## src/rtl/page_stream_pkg.sv

```systemverilog
// Shared stream definitions for page queue front-ends: state encoding, pointer helper, token layout.
// A stream token is packed as {d, e}, so the eos flag sits at bit TOK_E_BIT and data occupies the bits above it.
package page_stream_pkg;

    localparam int PTR_W     = 3;
    localparam int TOK_E_BIT = 0;

    typedef enum logic [1:0] {
        ST_RUN   = 2'd0,
        ST_FLUSH = 2'd1,
        ST_DONE  = 2'd2
    } state_e;

    function automatic logic [PTR_W-1:0] rr_next(input logic [PTR_W-1:0] ptr, input int nin);
        if (int'(ptr) >= nin - 1) return '0;
        return ptr + 1'b1;
    endfunction

endpackage

```

## src/rtl/rr_grant.sv

```systemverilog
// NIN-way round-robin priority encoder: first set request at or above ptr, wrapping to index 0.
// Purely combinational; one-hot gnt, encoded gnt_id and an any-request flag.
module rr_grant
    import page_stream_pkg::*;
#(
    parameter int NIN = 2
) (
    input  logic [NIN-1:0]   req,
    input  logic [PTR_W-1:0] ptr,
    output logic [NIN-1:0]   gnt,
    output logic [PTR_W-1:0] gnt_id,
    output logic             any
);

    always_comb begin
        gnt    = '0;
        gnt_id = '0;
        any    = 1'b0;
        // First pass covers ptr..NIN-1, second pass wraps around from 0.
        for (int i = 0; i < NIN; i++) begin
            if (!any && req[i] && (i >= int'(ptr))) begin
                any    = 1'b1;
                gnt[i] = 1'b1;
                gnt_id = PTR_W'(i);
            end
        end
        for (int i = 0; i < NIN; i++) begin
            if (!any && req[i]) begin
                any    = 1'b1;
                gnt[i] = 1'b1;
                gnt_id = PTR_W'(i);
            end
        end
    end

endmodule

```

## src/rtl/page_qin_rr_arbiter.sv

```systemverilog
// Merges NIN producer streams into one page queue input with round-robin fairness, optional grant lock and eos coalescing.
// One register stage (1-cycle latency, full throughput); out_b with a held token stalls every producer via in_b.
module page_qin_rr_arbiter
    import page_stream_pkg::*;
#(
    parameter int WIDTH     = 16,
    parameter int NIN       = 2,
    parameter int LOCK      = 0,
    parameter int MERGE_EOS = 1
) (
    input  logic                 clock,
    input  logic                 reset,
    input  logic [NIN*WIDTH-1:0] in_d,
    input  logic [NIN-1:0]       in_e,
    input  logic [NIN-1:0]       in_v,
    output logic [NIN-1:0]       in_b,
    output logic [WIDTH-1:0]     out_d,
    output logic                 out_e,
    output logic                 out_v,
    input  logic                 out_b
);

    state_e           state_q, state_d;
    logic [PTR_W-1:0] ptr_q, ptr_d;
    logic [NIN-1:0]   done_q, done_d;
    logic             lock_valid_q, lock_valid_d;
    logic [PTR_W-1:0] lock_id_q, lock_id_d;
    logic [WIDTH:0]   obuf_q, obuf_d;
    logic             ovld_q, ovld_d;

    logic [NIN-1:0]   req, gnt, lock_mask;
    logic [PTR_W-1:0] gnt_id;
    logic             any, accept, xfer, sel_e;
    logic [WIDTH-1:0] sel_d;

    always_comb begin
        for (int i = 0; i < NIN; i++) lock_mask[i] = (lock_id_q == PTR_W'(i));
        req = in_v & ~done_q;
        if ((LOCK != 0) && lock_valid_q) req = req & lock_mask;
    end

    rr_grant #(.NIN(NIN)) u_rr_grant (
        .req    (req),
        .ptr    (ptr_q),
        .gnt    (gnt),
        .gnt_id (gnt_id),
        .any    (any)
    );

    always_comb begin
        sel_d = '0;
        for (int i = 0; i < NIN; i++) begin
            if (gnt[i]) sel_d = in_d[i*WIDTH +: WIDTH];
        end
        sel_e = |(in_e & gnt);
    end

    assign accept = (state_q == ST_RUN) && (!ovld_q || !out_b);
    assign xfer   = any && accept;
    assign in_b   = reset ? '1 : ~(gnt & {NIN{accept}});

    assign out_d  = obuf_q[WIDTH:1];
    assign out_e  = obuf_q[TOK_E_BIT];
    assign out_v  = ovld_q;

    always_comb begin
        state_d      = state_q;
        ptr_d        = ptr_q;
        done_d       = done_q;
        lock_valid_d = lock_valid_q;
        lock_id_d    = lock_id_q;
        obuf_d       = obuf_q;
        ovld_d       = ovld_q;
        if (ovld_q && !out_b) ovld_d = 1'b0;
        case (state_q)
            ST_RUN: begin
                if (xfer) begin
                    ptr_d = rr_next(gnt_id, NIN);
                    if (sel_e) done_d = done_q | gnt;
                    if (LOCK != 0) begin
                        if (!sel_e) begin
                            lock_valid_d = 1'b1;
                            lock_id_d    = gnt_id;
                        end else if (lock_valid_q && (lock_id_q == gnt_id)) begin
                            lock_valid_d = 1'b0;
                        end
                    end
                    // Absorbed eos tokens never reach the output register.
                    if (!(sel_e && (MERGE_EOS != 0))) begin
                        obuf_d = {sel_d, sel_e};
                        ovld_d = 1'b1;
                    end
                    if (&done_d) state_d = (MERGE_EOS != 0) ? ST_FLUSH : ST_DONE;
                end
            end
            ST_FLUSH: begin
                if (!ovld_q || !out_b) begin
                    obuf_d  = {WIDTH'(0), 1'b1};
                    ovld_d  = 1'b1;
                    state_d = ST_DONE;
                end
            end
            default: ;
        endcase
    end

    always_ff @(posedge clock) begin
        if (reset) begin
            state_q      <= ST_RUN;
            ptr_q        <= '0;
            done_q       <= '0;
            lock_valid_q <= 1'b0;
            lock_id_q    <= '0;
            obuf_q       <= '0;
            ovld_q       <= 1'b0;
        end else begin
            state_q      <= state_d;
            ptr_q        <= ptr_d;
            done_q       <= done_d;
            lock_valid_q <= lock_valid_d;
            lock_id_q    <= lock_id_d;
            obuf_q       <= obuf_d;
            ovld_q       <= ovld_d;
        end
    end

endmodule

```

## config.mk

```make
export PLATFORM = ihp-sg13g2
export DESIGN_NAME = page_qin_rr_arbiter
export DESIGN_NICKNAME = d
export VERILOG_FILES = /design/src/rtl/page_stream_pkg.sv /design/src/rtl/rr_grant.sv /design/src/rtl/page_qin_rr_arbiter.sv
export SDC_FILE = /design/constraint.sdc
export NUM_CORES = 1
export LEC_CHECK = 0
export BUFFER_PORTS_ARGS = -buffer_cell sg13g2_buf_2
export CORE_MARGIN = 25
export CORE_UTILIZATION = 44
export CTS_CLUSTER_DIAMETER = 200
export CTS_CLUSTER_SIZE = 6
export DETAILED_ROUTE_END_ITERATION = 10
export PLACE_DENSITY_LB_ADDON = 0.1
export SYNTH_ARGS = -nofsm -noshare
export SYNTH_HDL_FRONTEND = slang
export SYNTH_SLANG_ARGS = --single-unit
```

## constraint.sdc

```tcl
create_clock -name clock -period 1.1 [get_ports clock]
set_clock_uncertainty 0.15 [all_clocks]
set_input_delay 0.055 -clock clock [delete_from_list [all_inputs] [get_ports clock]]
set_output_delay 0.055 -clock clock [all_outputs]
set_load 0.005 [all_outputs]
```

==> reports/metrics.cfg, run 1 <==
[clocking]
insertion_delay_ps = 190
cts_buffers = 5
path_clk_slew_ps = 40
htreeDepth = 2
cts.sink_count = 23
clockBufferDepth = 2
cts_tree = built
root_buffer = buf_4

[setup_path]
crit_family = simple AND/OR/NAND/NOR gates
critical_path_class = flip-flop to flip-flop
critical_path_buf_inv_count = 2
cp.required_ps = 1030
crit_chain = nand3b_1 -> and3_2 -> or4_1 -> buf_1 -> buf_8 -> nor2_2 -> a21o_1
critPathArrivalTime_ps = 1210
cp-end-kind = flip-flop
worstSetupPathDepth = 7
rrSetupSlack_ps = -180
rr_worst_depth = 7
max_stage_delay_ps = 250
cp-start-kind = flip-flop
worstPathMaxFanout = 8
cpMaxStageDelayCell = or4_1

[flow_run]
max_cap_violations = 0

[outcome]
status = finished, violations left
violations = hold timing, setup timing

[routing]
routed-wl-metal3_um = 2610
wl_metal2_um = 3730
viasPerCell = 4.96
drt_first_pass_iters = 4
wl_metal4_um = 183
post_drt_wl_per_cell_um = 23.6
postRouteAntennaNets = 0
drc = 0
drt_iter0_drc = 102
vias = 1368
wirelength_um = 6530

[timing]
setup_viol_count_final = 23
hold_ws_ps = -1.73
tightest_slew_ps = 200
fin_crit_ps = 1280
hold_viol = 1
max_freq_ghz = 0.782
tns_ps = -2610
setup_ws_ps = -179
drv_fanout = 0
rsz0062_at_grt = yes
fin_crit_sh_pct = 116
maxSlewHeadroom_pct = 92.0
drv_slew = 0

[min_path]
whs_path_depth = 4
hold_path.class = input port to flip-flop

[layout]
n_antenna_cell = 0
areaGrowthSynthToFinish_pct = 66.5
postLayoutCellArea_um2 = 3770
fillCellCount = 222
drive_gt1_share_pct = 43.5
fin_nets = 314

[global_routing]
grt_use_total_pct = 6.07
grt_max_degree = 9
grt_pass1_wl_um = 9760
grt_pass1_vias = 1449
grt_overflow = 0
antenna_found_initial = 0

[placed_design]
place.gp.congestion = 0.559
dp_hpwl_um = 4840
placed_area_um2 = 3120
io_buffers = 58

[pwr]
switching_share_pct = 20.5
power_frac_seq_pct = 58.0
pwr-share-clk_pct = 17.5
internal_power_w = 0.00172
p_switching_w = 0.000446
p_per_area_nw_per_um2 = 576
p_leak_nw = 96.1
vdd.ir_drop.worst_uv = 6880
power_frac_comb_pct = 24.6

[yosys]
synth_warnings = 1
synth-seq-cells = 23
synth_cell_types = 29
synth_cells = 126
synth.cell_area_um2 = 2260
avgSynthCellArea_um2 = 18.0
ys_seq_area_share_pct = 49.8

[floorplanning]
die_area_um2 = 14800
rows = 18
core_area_um2 = 4830
initial_core_util_pct = 46.8
ios = 59
die_y_um = 122
die_x_um = 122
n_tap_cell = 0

[power groups by stage]
stage	logic (W)	registers [W]	clock network, W
after floorplan	0.000233	0.00127	0
after global placement	0.000401	0.00127	0
after detailed placement	0.000408	0.00127	0
after CTS	0.000488	0.00126	0.000388
after global routing	0.000582	0.00126	0.000426
final	0.000533	0.00126	0.000379
[state kept, by name, indices dropped and copies added (netlist names)]
signal   cells
ptr_q        1
out_v        1
state_q      2
done_q       2
obuf_q      17
[cell usage in the layout, fill, tap and decap left out, drive strengths merged]
cell and count:
a21o 17, or2 2, nand2b 4, nor3 1, and2 2, nand2 3
buf 118, a22oi 17, or4 2, and3 1, nor2b 3, dlygate4sd3 17
dfrbpq 23, o21ai 3, nand3b 3, nor2 22, mux2 1, nor4 1
a221oi 1, a21oi 9, tiehi 23, inv 3
[logic make-up (layout without fill, tap and decap cells)]
group                  Yosys count  count (layout)  synth area share [%]
other                            1              23                 0.321
AO/OA/AOI/OAI                   47              47                  23.9
buffers and inverters           10             138                  6.02
AND/OR/NAND/NOR                 44              44                  19.2
multiplexers                     1               1                 0.802
flip-flops                      23              23                  49.8
[cells in the mapped netlist]
| cell | count | area (µm²) |
|---|---|---|
| dfrbpq_1 | 23 | 1130 |
| a21o_1 | 17 | 216 |
| a22oi_1 | 17 | 184 |
| nor2_1 | 12 | 87.1 |
| nor2_2 | 10 | 109 |
| a21oi_1 | 6 | 54.4 |
| a21oi_2 | 3 | 43.5 |
| buf_2 | 3 | 27.2 |
| nand2_1 | 3 | 21.8 |
| nand2b_1 | 3 | 27.2 |
| nand3b_1 | 3 | 38.1 |
| o21ai_1 | 3 | 27.2 |
| and2_1 | 2 | 18.1 |
| buf_1 | 2 | 14.5 |
| inv_1 | 2 | 10.9 |
| nor2b_1 | 2 | 18.1 |
| or2_1 | 2 | 18.1 |
| or4_1 | 2 | 29.0 |
| a221oi_1 | 1 | 14.5 |
| and3_2 | 1 | 12.7 |
| buf_16 | 1 | 45.4 |
| buf_4 | 1 | 14.5 |
| buf_8 | 1 | 23.6 |
| mux2_1 | 1 | 18.1 |
| nand2b_2 | 1 | 14.5 |
| nor2b_2 | 1 | 12.7 |
| nor3_2 | 1 | 16.3 |
| nor4_1 | 1 | 10.9 |
| tiehi | 1 | 7.26 |
[metrics by stage]
step / cells / setup WS (ps) / util [%] / power (W)
finish: 276 / -179 / 77.9 / 0.00217
global route: 276 / -241 / 77.9 / 0.00227
CTS: 267 / -144 / 75.0 / 0.00213
detailed placement: 233 / -145 / 64.6 / 0.00168
global placement: 233 / -75.8 / 64.6 / 0.00167
floorplan: 148 / -57.9 / - / 0.00151
[worst register-to-register path, delay by kind of cell (launching register included)]
kind                   cells  stage delay, ps
buffers and inverters      2             210
and+or+nand+nor            4             540
AOI/OAI and AO/OA          1              70
DFF                        1             190
[path summary, 6_finish.rpt]
| kind | start | to |
|---|---|---|
| max | done_q[1] | obuf_q[6] |
| min | in_d[16] | obuf_q[1] |
| max reg2reg | done_q[1] | obuf_q[6] |
| min reg2reg | obuf_q[12] | obuf_q[12] |
[area by class of cell]
class	count	area, µm²	area share, %
repair buffers	128	1320	34.9
tie cells	23	167	4.43
inverters	2	12.7	0.337
flip-flops and latches	23	1130	30.1
clock buffers	7	87.1	2.31
clock inverters	1	5.44	0.145
multi-input cells	92	1050	27.8
[layer usage]
layer,share of wire (%),up-vias,GRT usage [%]
Metal1,-,749,-
Metal5,0,-,0
Metal3,40,37,9.05
Metal4,2.8,0,0
Metal2,57,582,16.1
[what timing repair did]
| action | in CTS | in global routing |
|---|---|---|
| endpoints found under the hold margin | 12 | 0 |
| gates resized for setup | 16 | 21 |
| hold buffers | 17 | 0 |
| setup endpoints to repair | 23 | 24 |
| pin swaps | 11 | 16 |
| setup buffers | 11 | 11 |
No activity file was read; power rests on OpenSTA's default activity.
==> run 2: changes to the inputs <==
Settings changed: CORE_UTILIZATION 44 to 50.
Clock period 1.1 ns to 1.55 ns, I/O delays scaled along.
==> run 2 against run 1 <==
Against the previous run:
- the run now ends clean
- flip-flop and latch count unchanged
- sequential power shrank 29%
- core utilization up 0.49 points
- clock power shrank 49%
- maximum frequency shrank 12%
- highest routed layer unchanged
==> reports/metrics.cfg, run 2 (synthesis results as in run 1) <==
[timing]
drv_slew = 0  ; unchanged
fin_crit_sh_pct = 93.7  ; -23 points
max_freq_ghz = 0.689  ; -12%
drv_fanout = 0  ; unchanged
tns_ps = 0  ; +2610 ps
hold_ws_ps = 9.81  ; +11.5 ps
hold_viol = 0  ; -1
rsz0062_at_grt = no
tightest_slew_ps = 208  ; +8.12 ps
maxSlewHeadroom_pct = 91.7  ; -0.32 points
setup_viol_count_final = 0  ; -100%
fin_crit_ps = 1450  ; +173 ps

[floorplanning]
rows = 17  ; -1
core_area_um2 = 4290  ; -11%
ios = 59  ; unchanged
die_area_um2 = 13800  ; -7.2%
die_x_um = 117  ; -3.6%
die_y_um = 117  ; -3.6%
n_tap_cell = 0  ; unchanged
initial_core_util_pct = 52.8  ; +6.0 points

[layout]
top_regs = obuf_q (17), done_q (2), state_q (2)
postLayoutCellArea_um2 = 3360  ; -11%
largest-register = obuf_q
fin_nets = 278  ; -11%
final_common_cell = buf_2
areaGrowthSynthToFinish_pct = 48.6
drive_gt1_share_pct = 34.5  ; -9.0 points
n_antenna_cell = 0  ; unchanged
largest_reg_flops = 17  ; unchanged
final_cell_mix = buf_2, dlygate4sd3_1, dfrbpq_1, tiehi
fin_cells = 238  ; -14%

[pwr]
power_frac_comb_pct = 21.7  ; -2.9 points
pwr-share-clk_pct = 13.8  ; -3.7 points
p_switching_w = 0.000290  ; -35%
p_leak_nw = 84.5  ; -12%
p_per_area_nw_per_um2 = 412  ; -28%
switching_share_pct = 21.0  ; +0.42 points
internal_power_w = 0.00109  ; -37%
power_frac_seq_pct = 64.5  ; +6.5 points
power_w = 0.00138  ; -36%
vdd.ir_drop.worst_uv = 3460  ; -50%

[min_path]
whs_path_depth = 4  ; unchanged
min_from = in_d[1]
hold_path.class = input port to flip-flop

[setup_path]
rr_worst_depth = 6  ; -1
crit_path_start = done_q[1]
cp-start-kind = flip-flop
rrSetupSlack_ps = 100  ; +280 ps
cp.required_ps = 1490  ; +460 ps
critPathArrivalTime_ps = 1390  ; +180 ps
r2r_start = done_q[1]
worstPathMaxFanout = 7  ; -1
cp-end-kind = flip-flop
critical_path_class = flip-flop to flip-flop

[routing]
wl_metal2_um = 3890  ; +4.2%
drc = 0  ; unchanged
postRouteAntennaNets = 0  ; unchanged
vias = 1325  ; -3.1%
drt_first_pass_iters = 4  ; unchanged
routed-wl-metal3_um = 2060  ; -21%
post_drt_wl_per_cell_um = 27.1  ; +15%
wirelength_um = 6450  ; -1.2%
viasPerCell = 5.57  ; +12%
wl_metal4_um = 498  ; +170%
drt_iter0_drc = 94  ; -7.8%

[clocking]
clockBufferDepth = 2  ; unchanged
postCtsResizedCells = 0  ; -16
cts_tree = built
insertion_delay_ps = 200  ; about the same
cts_hold_buf = 22  ; +5
root_buffer = buf_2
cts.sink_count = 23  ; unchanged
cts_setup_buffers = 0  ; -11
cts_buffers = 5  ; unchanged
path_clk_slew_ps = 70  ; +30 ps
htreeDepth = 2  ; unchanged

[global_routing]
grt_pass1_wl_um = 9110  ; -6.6%
grt_pass1_vias = 1286  ; -11%
grt_max_degree = 9  ; unchanged
antenna_found_initial = 0  ; unchanged
grt_use_total_pct = 6.22  ; +0.15 points
grt_overflow = 0  ; unchanged

[placed_design]
place.gp.congestion = 0.537  ; -3.9%
dp_hpwl_um = 4770  ; -1.6%
dp_cells = 207  ; -11%
placed_area_um2 = 2900  ; -7.0%
io_buffers = 58  ; unchanged

[outcome]
status = finished clean

[flow_run]
max_cap_violations = 0  ; unchanged

[run 2: cell types whose count changed in the layout (fill, tap and decap cells not counted), sizes merged]
cell	delta
buf	-46
dlygate4sd3	+8
[run 2: worst max-delay path: stages (launching register included)]
cell      delay [ps]
dfrbpq_1         220
nand2b_2         140
a21o_1           170
or4_1            320
buf_4            140
nor2_1           100
a21o_1           110
[run 2: final cells by class]
| type | count | area, µm² |
|---|---|---|
| Multi-Input combinational cell | 92 | 992 |
| Fill cell | 176 | 925 |
| Tie cell | 23 | 167 |
| Inverter | 2 | 10.9 |
| Sequential cell | 23 | 1130 |
| Timing Repair Buffer | 92 | 1010 |
| Clock buffer | 5 | 45.4 |
| Clock inverter | 1 | 5.44 |
[run 2: final timing paths]
check                    end
setup / recovery   obuf_q[4]
hold / removal     obuf_q[2]
setup reg to reg   obuf_q[4]
hold reg to reg   obuf_q[16]
[run 2: per-stage QoR]
stage	util (%)	setup slack [ps]
finish	78.4	98.1
global route	78.4	29.1
CTS	77.3	129
detailed placement	67.7	153
global placement	67.7	242
floorplan	-	358
[run 2: power groups by stage]
stage / clock network (W) / logic (W) / registers, W
after floorplan: 0 / 0.000163 / 0.000903
after global placement: 0 / 0.000243 / 0.000905
after detailed placement: 0 / 0.000251 / 0.000909
after CTS: 0.000198 / 0.000288 / 0.000892
after global routing: 0.000212 / 0.000325 / 0.000896
final: 0.000192 / 0.000300 / 0.000893
[run 2: per-layer routing]
layer   part of all wire [%]  global-route usage (%)  vias to the layer above
Metal5                     0                       0                        -
Metal4                   7.7                   0.438                        0
Metal3                    32                    7.43                       66
Metal1                     -                       -                      670
Metal2                    60                    18.4                      589
==> run 3: changes to the inputs <==
Settings changed: PLACE_DENSITY from default to 0.83, PLACE_DENSITY_LB_ADDON 0.1 to default, SLEW_MARGIN from default to 20.
==> run 3 against run 2 <==
Against the previous run:
- global-route usage fell by 0.18 points
- highest routed layer unchanged
- sequential share of layout area is 1.5 points higher
- worst setup slack gained 26 ps
- critical path type unchanged
- final cell count shrank 3.4%
==> reports/metrics.cfg, run 3 (synthesis results as in run 1) <==
[floorplanning]
initial_core_util_pct = 52.8  ; unchanged
n_tap_cell = 0  ; unchanged
die_y_um = 117  ; unchanged
die_area_um2 = 13800  ; unchanged
die_x_um = 117  ; unchanged
core_area_um2 = 4290  ; unchanged
rows = 17  ; unchanged
ios = 59  ; unchanged

[setup_path]
r2r-end = obuf_q[2]
cp-start-kind = flip-flop
rrSetupSlack_ps = 120  ; +30 ps
cpMaxStageDelayCell = or4_1
worstPathMaxFanout = 8  ; +1
critPathArrivalTime_ps = 1370  ; -20 ps
max_stage_delay_ps = 240  ; -80 ps
cp.required_ps = 1490  ; about the same
crit_chain = nand3b_1 -> and3_2 -> or4_1 -> buf_1 -> nor2_2 -> a21o_1
cp-end-kind = flip-flop
r2r_start = done_q[1]
critical_path_class = flip-flop to flip-flop
rr_worst_depth = 6  ; unchanged

[clocking]
clockBufferDepth = 2  ; unchanged
cts_setup_buffers = 0  ; unchanged
cts.sink_count = 23  ; unchanged
cts_tree = built
insertion_delay_ps = 210  ; about the same
postCtsResizedCells = 0  ; unchanged
htreeDepth = 2  ; unchanged
path_clk_slew_ps = 70  ; about the same
cts_buffers = 5  ; unchanged
root_buffer = buf_2

[timing]
rsz0062_at_grt = no
drv_slew = 0  ; unchanged
setup_ws_ps = 124  ; +25.6 ps
setup_viol_count_final = 0  ; unchanged
fin_crit_ps = 1430  ; -25.6 ps
hold_viol = 0  ; unchanged
drv_fanout = 0  ; unchanged
hold_ws_ps = 3.99  ; -5.82 ps
max_freq_ghz = 0.701  ; +1.8%
tightest_slew_ps = 241  ; +33.5 ps
fin_crit_sh_pct = 92.0  ; -1.7 points
tns_ps = 0  ; unchanged
maxSlewHeadroom_pct = 90.4  ; -1.3 points

[layout]
postLayoutCellArea_um2 = 3220  ; -4.3%
largest-register = obuf_q
largest_reg_flops = 17  ; unchanged
fillCellCount = 195  ; +11%
final_common_cell = buf_2
n_antenna_cell = 0  ; unchanged
multiInputGateArea_um2 = 992  ; unchanged
final_cell_mix = buf_2, dfrbpq_1, tiehi
fin_nets = 270  ; -2.9%
areaGrowthSynthToFinish_pct = 42.2
regArea_um2 = 1130  ; unchanged
drive_gt1_share_pct = 34.8  ; +0.33 points
top_regs = obuf_q (17), done_q (2), state_q (2)

[pwr]
p_per_area_nw_per_um2 = 422  ; +2.4%
power_w = 0.00136  ; -2.1%
vdd.ir_drop.worst_uv = 3580  ; +3.4%
p_leak_nw = 88.8  ; +5.1%

[min_path]
min_to = obuf_q[1]
min_from = in_d[16]
hold_path.class = input port to flip-flop
whs_path_depth = 4  ; unchanged

[placed_design]
pre_cts_ws_ps = 188  ; +35.3 ps
place.gp.congestion = 0.558  ; +3.9%
placed_area_um2 = 2890  ; -0.50%
dp_hpwl_um = 4640  ; -2.8%
io_buffers = 58  ; unchanged

[global_routing]
grt_pass1_vias = 1291  ; +0.39%
antenna_found_initial = 0  ; unchanged
grt_pass1_wl_um = 9040  ; -0.71%
grt_overflow = 0  ; unchanged
grt_max_degree = 9  ; unchanged
grt_use_total_pct = 6.04  ; -0.18 points

[routing]
vias = 1276  ; -3.7%
postRouteAntennaNets = 0  ; unchanged
top_layer = Metal4
routed-wl-metal3_um = 2450  ; +19%
drc = 0  ; unchanged
drt_iter0_drc = 73  ; -22%
viasPerCell = 5.55  ; -0.35%
wl_metal4_um = 155  ; -69%
wirelength_um = 5980  ; -7.3%
post_drt_wl_per_cell_um = 26.0  ; -4.1%
wl_metal2_um = 3370  ; -13%
drt_first_pass_iters = 4  ; unchanged

[outcome]
status = finished clean

[flow_run]
max_cap_violations = 0  ; unchanged

[run 3: cell types whose count changed in the layout (fill, tap and decap cells not counted)]
cell,before,now
dlygate4sd3_1,25,17
buf_1,7,9
buf_4,2,0
[run 3: per-stage QoR]
step                util [%]  instances
floorplan                  -        148
global placement        67.4        207
detailed placement      67.4        207
CTS                     73.5        226
global route            75.0        230
finish                  75.0        230
[run 3: final cells by class]
class,count,area share (%)
Timing Repair Buffer,84,27.0
Clock inverter,1,0.169
Clock buffer,5,1.41
Tie cell,23,5.19
Inverter,2,0.338
Multi-Input combinational cell,92,30.9
Sequential cell,23,35.0
[run 3: metal layers]
layer | vias to the layer above | global-route usage [%]
Metal5 | - | 0
Metal4 | 0 | 0
Metal3 | 31 | 8.75
Metal2 | 587 | 16.3
Metal1 | 658 | -
[run 3: report_power, final]
part           internal, W  total (W)  switching (W)
combinational     0.000142   0.000277       0.000135
clock            0.0000665   0.000188       0.000122
sequential        0.000869   0.000891      0.0000213
total              0.00108    0.00136       0.000278
[run 3: timing repair]
action,4_1_cts,5_1_grt
hold buffers,13,4
endpoints found under the setup margin,0,0
hold endpoints to repair,11,4
[run 3: worst max-delay path, delay by kind of cell (launching register included)]
| kind | cells | cell delay (ps) |
|---|---|---|
| AO/OA/AOI/OAI | 1 | 80 |
| flip-flops | 1 | 220 |
| AND/OR/NAND/NOR | 4 | 650 |
| buffers and inverters | 1 | 210 |
[run 3: how the worst max path moves through the flow]
stage	start	endpoint	slack [ps]	cells after the start
after global routing	done_q[1]	obuf_q[11]	60	6
after CTS	done_q[1]	obuf_q[2]	150	6
final	done_q[1]	obuf_q[2]	120	6
after global placement	done_q[1]	obuf_q[12]	240	6
after detailed placement	done_q[1]	obuf_q[1]	190	6
after floorplan	done_q[1]	obuf_q[10]	360	7
